$ cat src/rtl/fetch_unit.sv
// Instruction fetch stage: owns the PC, issues one word read at a time to
// instruction memory over req/ack, and hands each fetched word (with its PC)
// to decode through a single valid/ready output register. Execute-stage
// redirects replace the PC and squash any read still outstanding.
`ifndef W_CPU
`define W_CPU 32
`endif

module fetch_unit #(
  parameter int          W        = `W_CPU,
  parameter logic [W-1:0] RESET_PC = W'(32'h0040_0000)
) (
  input  logic         clk,
  input  logic         rst,
  output logic         imem_req,
  output logic [W-1:0] imem_addr,
  input  logic         imem_ack,
  input  logic [W-1:0] imem_rdata,
  output logic         inst_valid,
  input  logic         inst_ready,
  output logic [W-1:0] inst,
  output logic [W-1:0] inst_pc,
  input  logic         redir_valid,
  input  logic [W-1:0] redir_pc,
  output logic         fetch_fault,
  output logic [31:0]  fetch_count
);

  typedef enum logic [1:0] {
    ISSUE = 2'd0,
    WAIT  = 2'd1,
    HOLD  = 2'd2,
    FAULT = 2'd3
  } state_e;

  state_e       state_q, state_d;
  logic [W-1:0] pc_q, pc_d;
  logic         squash_q, squash_d;
  logic         req_q, req_d;
  logic [W-1:0] addr_q, addr_d;
  logic         valid_q, valid_d;
  logic [W-1:0] inst_q, inst_d;
  logic [W-1:0] ipc_q, ipc_d;
  logic         fault_q, fault_d;
  logic [31:0]  count_q, count_d;

  // An ack only means something while a request is actually outstanding.
  logic ack;
  assign ack = req_q & imem_ack;

  // Next-state logic; a redirect overrides normal sequencing in every state.
  always_comb begin
    state_d  = state_q;
    pc_d     = pc_q;
    squash_d = squash_q;
    req_d    = req_q;
    addr_d   = addr_q;
    valid_d  = valid_q;
    inst_d   = inst_q;
    ipc_d    = ipc_q;
    fault_d  = fault_q;
    count_d  = count_q;

    if (redir_valid) begin
      pc_d    = redir_pc;
      valid_d = 1'b0;
      if (state_q == WAIT) begin
        if (ack) begin
          // Read completes on the redirect edge: just drop the data.
          req_d    = 1'b0;
          squash_d = 1'b0;
          state_d  = ISSUE;
        end else begin
          // Read still in flight: remember to throw its data away. A single
          // flag suffices since only one request can be outstanding.
          squash_d = 1'b1;
        end
      end else begin
        req_d   = 1'b0;
        state_d = ISSUE;
      end
    end else begin
      unique case (state_q)
        ISSUE: begin
          if (pc_q[1:0] != 2'b00) begin
            fault_d = 1'b1;
            state_d = FAULT;
          end else begin
            req_d   = 1'b1;
            addr_d  = pc_q;
            state_d = WAIT;
          end
        end
        WAIT: begin
          if (ack) begin
            req_d = 1'b0;
            if (squash_q) begin
              squash_d = 1'b0;
              state_d  = ISSUE;
            end else begin
              inst_d  = imem_rdata;
              ipc_d   = addr_q;
              valid_d = 1'b1;
              pc_d    = pc_q + W'(4);
              state_d = HOLD;
            end
          end
        end
        HOLD: begin
          if (valid_q && inst_ready) begin
            valid_d = 1'b0;
            count_d = count_q + 32'd1;
            state_d = ISSUE;
          end
        end
        FAULT: begin
          req_d   = 1'b0;
          valid_d = 1'b0;
        end
        default: state_d = ISSUE;
      endcase
    end
  end

  // State register with synchronous reset that dominates every other input.
  always_ff @(posedge clk) begin
    if (rst) begin
      state_q  <= ISSUE;
      pc_q     <= RESET_PC;
      squash_q <= 1'b0;
      req_q    <= 1'b0;
      addr_q   <= '0;
      valid_q  <= 1'b0;
      inst_q   <= '0;
      ipc_q    <= '0;
      fault_q  <= 1'b0;
      count_q  <= 32'd0;
    end else begin
      state_q  <= state_d;
      pc_q     <= pc_d;
      squash_q <= squash_d;
      req_q    <= req_d;
      addr_q   <= addr_d;
      valid_q  <= valid_d;
      inst_q   <= inst_d;
      ipc_q    <= ipc_d;
      fault_q  <= fault_d;
      count_q  <= count_d;
    end
  end

  assign imem_req    = req_q;
  assign imem_addr   = addr_q;
  assign inst_valid  = valid_q;
  assign inst        = inst_q;
  assign inst_pc     = ipc_q;
  assign fetch_fault = fault_q;
  assign fetch_count = count_q;

endmodule

$ cat config.mk
export PLATFORM = asap7
export DESIGN_NAME = fetch_unit
export DESIGN_NICKNAME = d
export VERILOG_FILES = /design/src/rtl/fetch_unit.sv
export SDC_FILE = /design/constraint.sdc
export NUM_CORES = 1
export LEC_CHECK = 0
export ABC_AREA = 1
export ABC_CLOCK_PERIOD_IN_PS = 290
export BUFFER_PORTS_ARGS = -buffer_cell BUFx2_ASAP7_75t_R
export CELL_PAD_IN_SITES_DETAIL_PLACEMENT = 0
export CELL_PAD_IN_SITES_GLOBAL_PLACEMENT = 2
export CORE_MARGIN = 0.5
export CORE_UTILIZATION = 36
export CORNER = TC
export CTS_BUF_LIST = BUFx2_ASAP7_75t_R
export CTS_CLUSTER_DIAMETER = 40
export DETAILED_ROUTE_END_ITERATION = 10
export PLACE_DENSITY_LB_ADDON = 0.1
export SLEW_MARGIN = 40
export SYNTH_ARGS = -nofsm -noshare
export SYNTH_HDL_FRONTEND = slang
export SYNTH_SLANG_ARGS = --single-unit
$ cat constraint.sdc
# times in ps, capacitances in fF
create_clock -name clk -period 290 [get_ports clk]
set_clock_uncertainty 15 [all_clocks]
set_input_delay 58 -clock clk [delete_from_list [all_inputs] [get_ports clk]]
set_output_delay 58 -clock clk [all_outputs]
set_load 10 [all_outputs]
==> impl_metrics.toml <==
[critical_path]
critPathArrivalTime_ps = 352
rr_worst_depth = 8
crit_type = "reg2reg"
reg2reg_to = "pc_q[24]"
required_ps = 347
r2r_start = "state_q[0]"
worstPathMaxFanout = 27
start_kind = "flip-flop"
crit_path_start = "state_q[0]"
cp-end-kind = "flip-flop"
cp-endpoint = "pc_q[24]"
r2r_slack_ps = -5

[cells_and_area]
final_util_pct = 50.4
register_area_um2 = 48.4
multi_input_area_um2 = 69.0
n_fill_cell = 2083
antenna_cells = 0
area_growth_pct = 38.6
fin_nets = 1632
finalNonFillerCells = 1716
fin_area_um2 = 180
drive_above_1_share_pct = 54.3

[logic_synthesis]
synthFlopType = "DFFHQNx1"
yosys.cell_count.top_type = "OA21x2"
synth.top_cell.area_share_pct = 37.2
synth_cells = 1075
syn_area_per_cell_um2 = 0.121
syn-cell-area_um2 = 130
synth_top_cell_by_area = "DFFHQNx1"
postSynthNetCount = 1144
yosysUniqueCellTypes = 36
synth-seq-cells = 166
ys_top_cells_by_count = "OA21x2, INVx1, DFFHQNx1"
synthArstFlopShare_pct = 0
yosysSeqAreaShare_pct = 37.2
yosys_warnings = 1
synthTopCellsByArea = "DFFHQNx1, OA21x2, NAND2x1"

[detailed_routing]
antenna_left = 0
routedWlPerCell_um = 1.94
via_per_inst = 6.31
highest_layer = "M5"
drt_iter0_drc = 110
wl_m4_um = 196
drt-total-wl_mm = 3.32
vias = 10800
dr.pass1.iters = 3
route.detailed.drc = 0
wl_m2_mm = 1.51
dr_wl_m3_mm = 1.53

[grt]
grtUsageTotal_pct = 9.84
grt_max_degree = 58
grt_pass1_wl_mm = 5.06
grt-ovfl-total = 0
grt_pass1_vias = 10100

[die]
fp.dieArea_um2 = 401
start_util_pct = 36.3
dieWidth_um = 20.0
core_area_um2 = 358
die_height_um = 20.0
io_pins = 200
fp-row-count = 70

[sta]
period_share_pct = 102
worst_slew_margin_rel_pct = 64.4
setup_slack_ps = -4.79
finalSetupViolCount = 10
holdWs_ps = 13.6
final_hold_viol_count = 0
rsz0062_at_grt = "yes"
tns_ps = -27.8
clock.fmax_mhz = 3390
slew_viol_final = 0
fin_crit_ps = 295
tightest_slew_ps = 114

[outcome]
violations = "setup timing"
status = "finished, violations left"

[cts]
ctsHtreeMaxLevel = 4
numCtsBuffers = 17
clock_sinks = 166
cts_tree = "done"
cts_buffer_depth = 2
clkTransAtPathRegs_ps = 47
cts-root-buf = "BUFx2"
insertion_delay_ps = 90

[pwr]
leakage_uw = 0.200
vdd_drop_max_v = 0.00236
power.density_nw_per_um2 = 7550

[placed_design]
post-place-cells = 1418
place.gp.congestion = 0.546
post-dp-hpwl_mm = 2.28
port-buffer-count = 199
place_area_um2 = 150

[min_path]
hold_class = "in2reg"

[flow_run]
drv_cap = 0
layout by cell type (no fill, tap or decap), types with 28 or more instances in the layout:
master and count:
AND2x2 28, BUFx6f 67, BUFx2 291, BUFx3 165, INVx2 39, DFFHQNx1 165, NOR2x1 95, AOI21x1 61
AND3x1 40, OA21x2 197, NAND2x1 98, INVx1 147
flip-flops by register name, indices dropped and copies added, names as in the netlist:
register / flops
fetch_count: 32
fetch_fault: 1
imem_addr: 32
imem_req: 1
inst: 32
inst_pc: 32
inst_valid: 1
pc_q: 32
squash_q: 1
state_q: 2
per-layer routing:
layer	vias to the layer above	GRT usage [%]
M2	5827	24.9
M4	121	2.33
M6	0	0
M3	461	18.3
M1	4419	-
M7	-	0
M5	0	2.62
report_power, final:
part           switching (uW)  internal [uW]
Combinational             164            138
Sequential               14.3            703
Clock                     258           85.1
Total                     436            926
stage by stage:
| step | setup WS [ps] | total power (uW) |
|---|---|---|
| floorplan | 6.56 | 928 |
| global placement | -5.98 | 985 |
| detailed placement | -11.5 | 985 |
| CTS | -3.55 | 1350 |
| global route | -12.4 | 1410 |
| finish | -4.79 | 1360 |
worst max-delay path, stage by stage (launching register included):
cell and delay, ps:
DFFHQNx2 83, NOR2x2 28, NAND3x2 19, NOR2x2 27, BUFx6f 26, BUFx12f 22
OA21x2 27, NAND2x1 10, AOI21x1 12
repair_timing:
item	CTS	global route
endpoints found under the hold margin	68	4
gates cloned	0	5
pin swaps	0	27
setup buffers	52	33
setup endpoints to repair	114	197
resized for setup	110	185
hold buffers	179	4
worst min path at each step:
stage	to	slack (ps)	cells after the start	from
2_1_floorplan	imem_addr[25]	36	1	imem_addr[25]
3_3_place_gp	imem_addr[27]	38	1	imem_addr[27]
3_5_place_dp	imem_addr[27]	39	1	imem_addr[27]
4_1_cts	pc_q[29]	0.03	5	redir_pc[29]
5_1_grt	pc_q[25]	3	6	redir_pc[25]
6_report	fetch_count[16]	14	6	rst
final cells by class:
class	count	area share [%]
inverters	193	5.19
clock buffers	19	0.768
multi-input cells	664	38.2
clock inverters	13	0.566
well taps	140	2.26
repair buffers	521	26.2
flip-flops and latches	166	26.8
kinds of logic (layout without fill, tap and decap cells):
family	count (synthesis)	after routing	share of synthesized area (%)
AND/OR/NAND/NOR	320	320	23.9
adder cells (fa/ha/maj)	1	1	0.101
flip-flops	166	166	37.2
buffers and inverters	245	746	9.92
AO/OA/AOI/OAI	336	336	28.0
XOR/XNOR	7	7	0.873
Note: power is estimated with default switching activity, not from simulation.
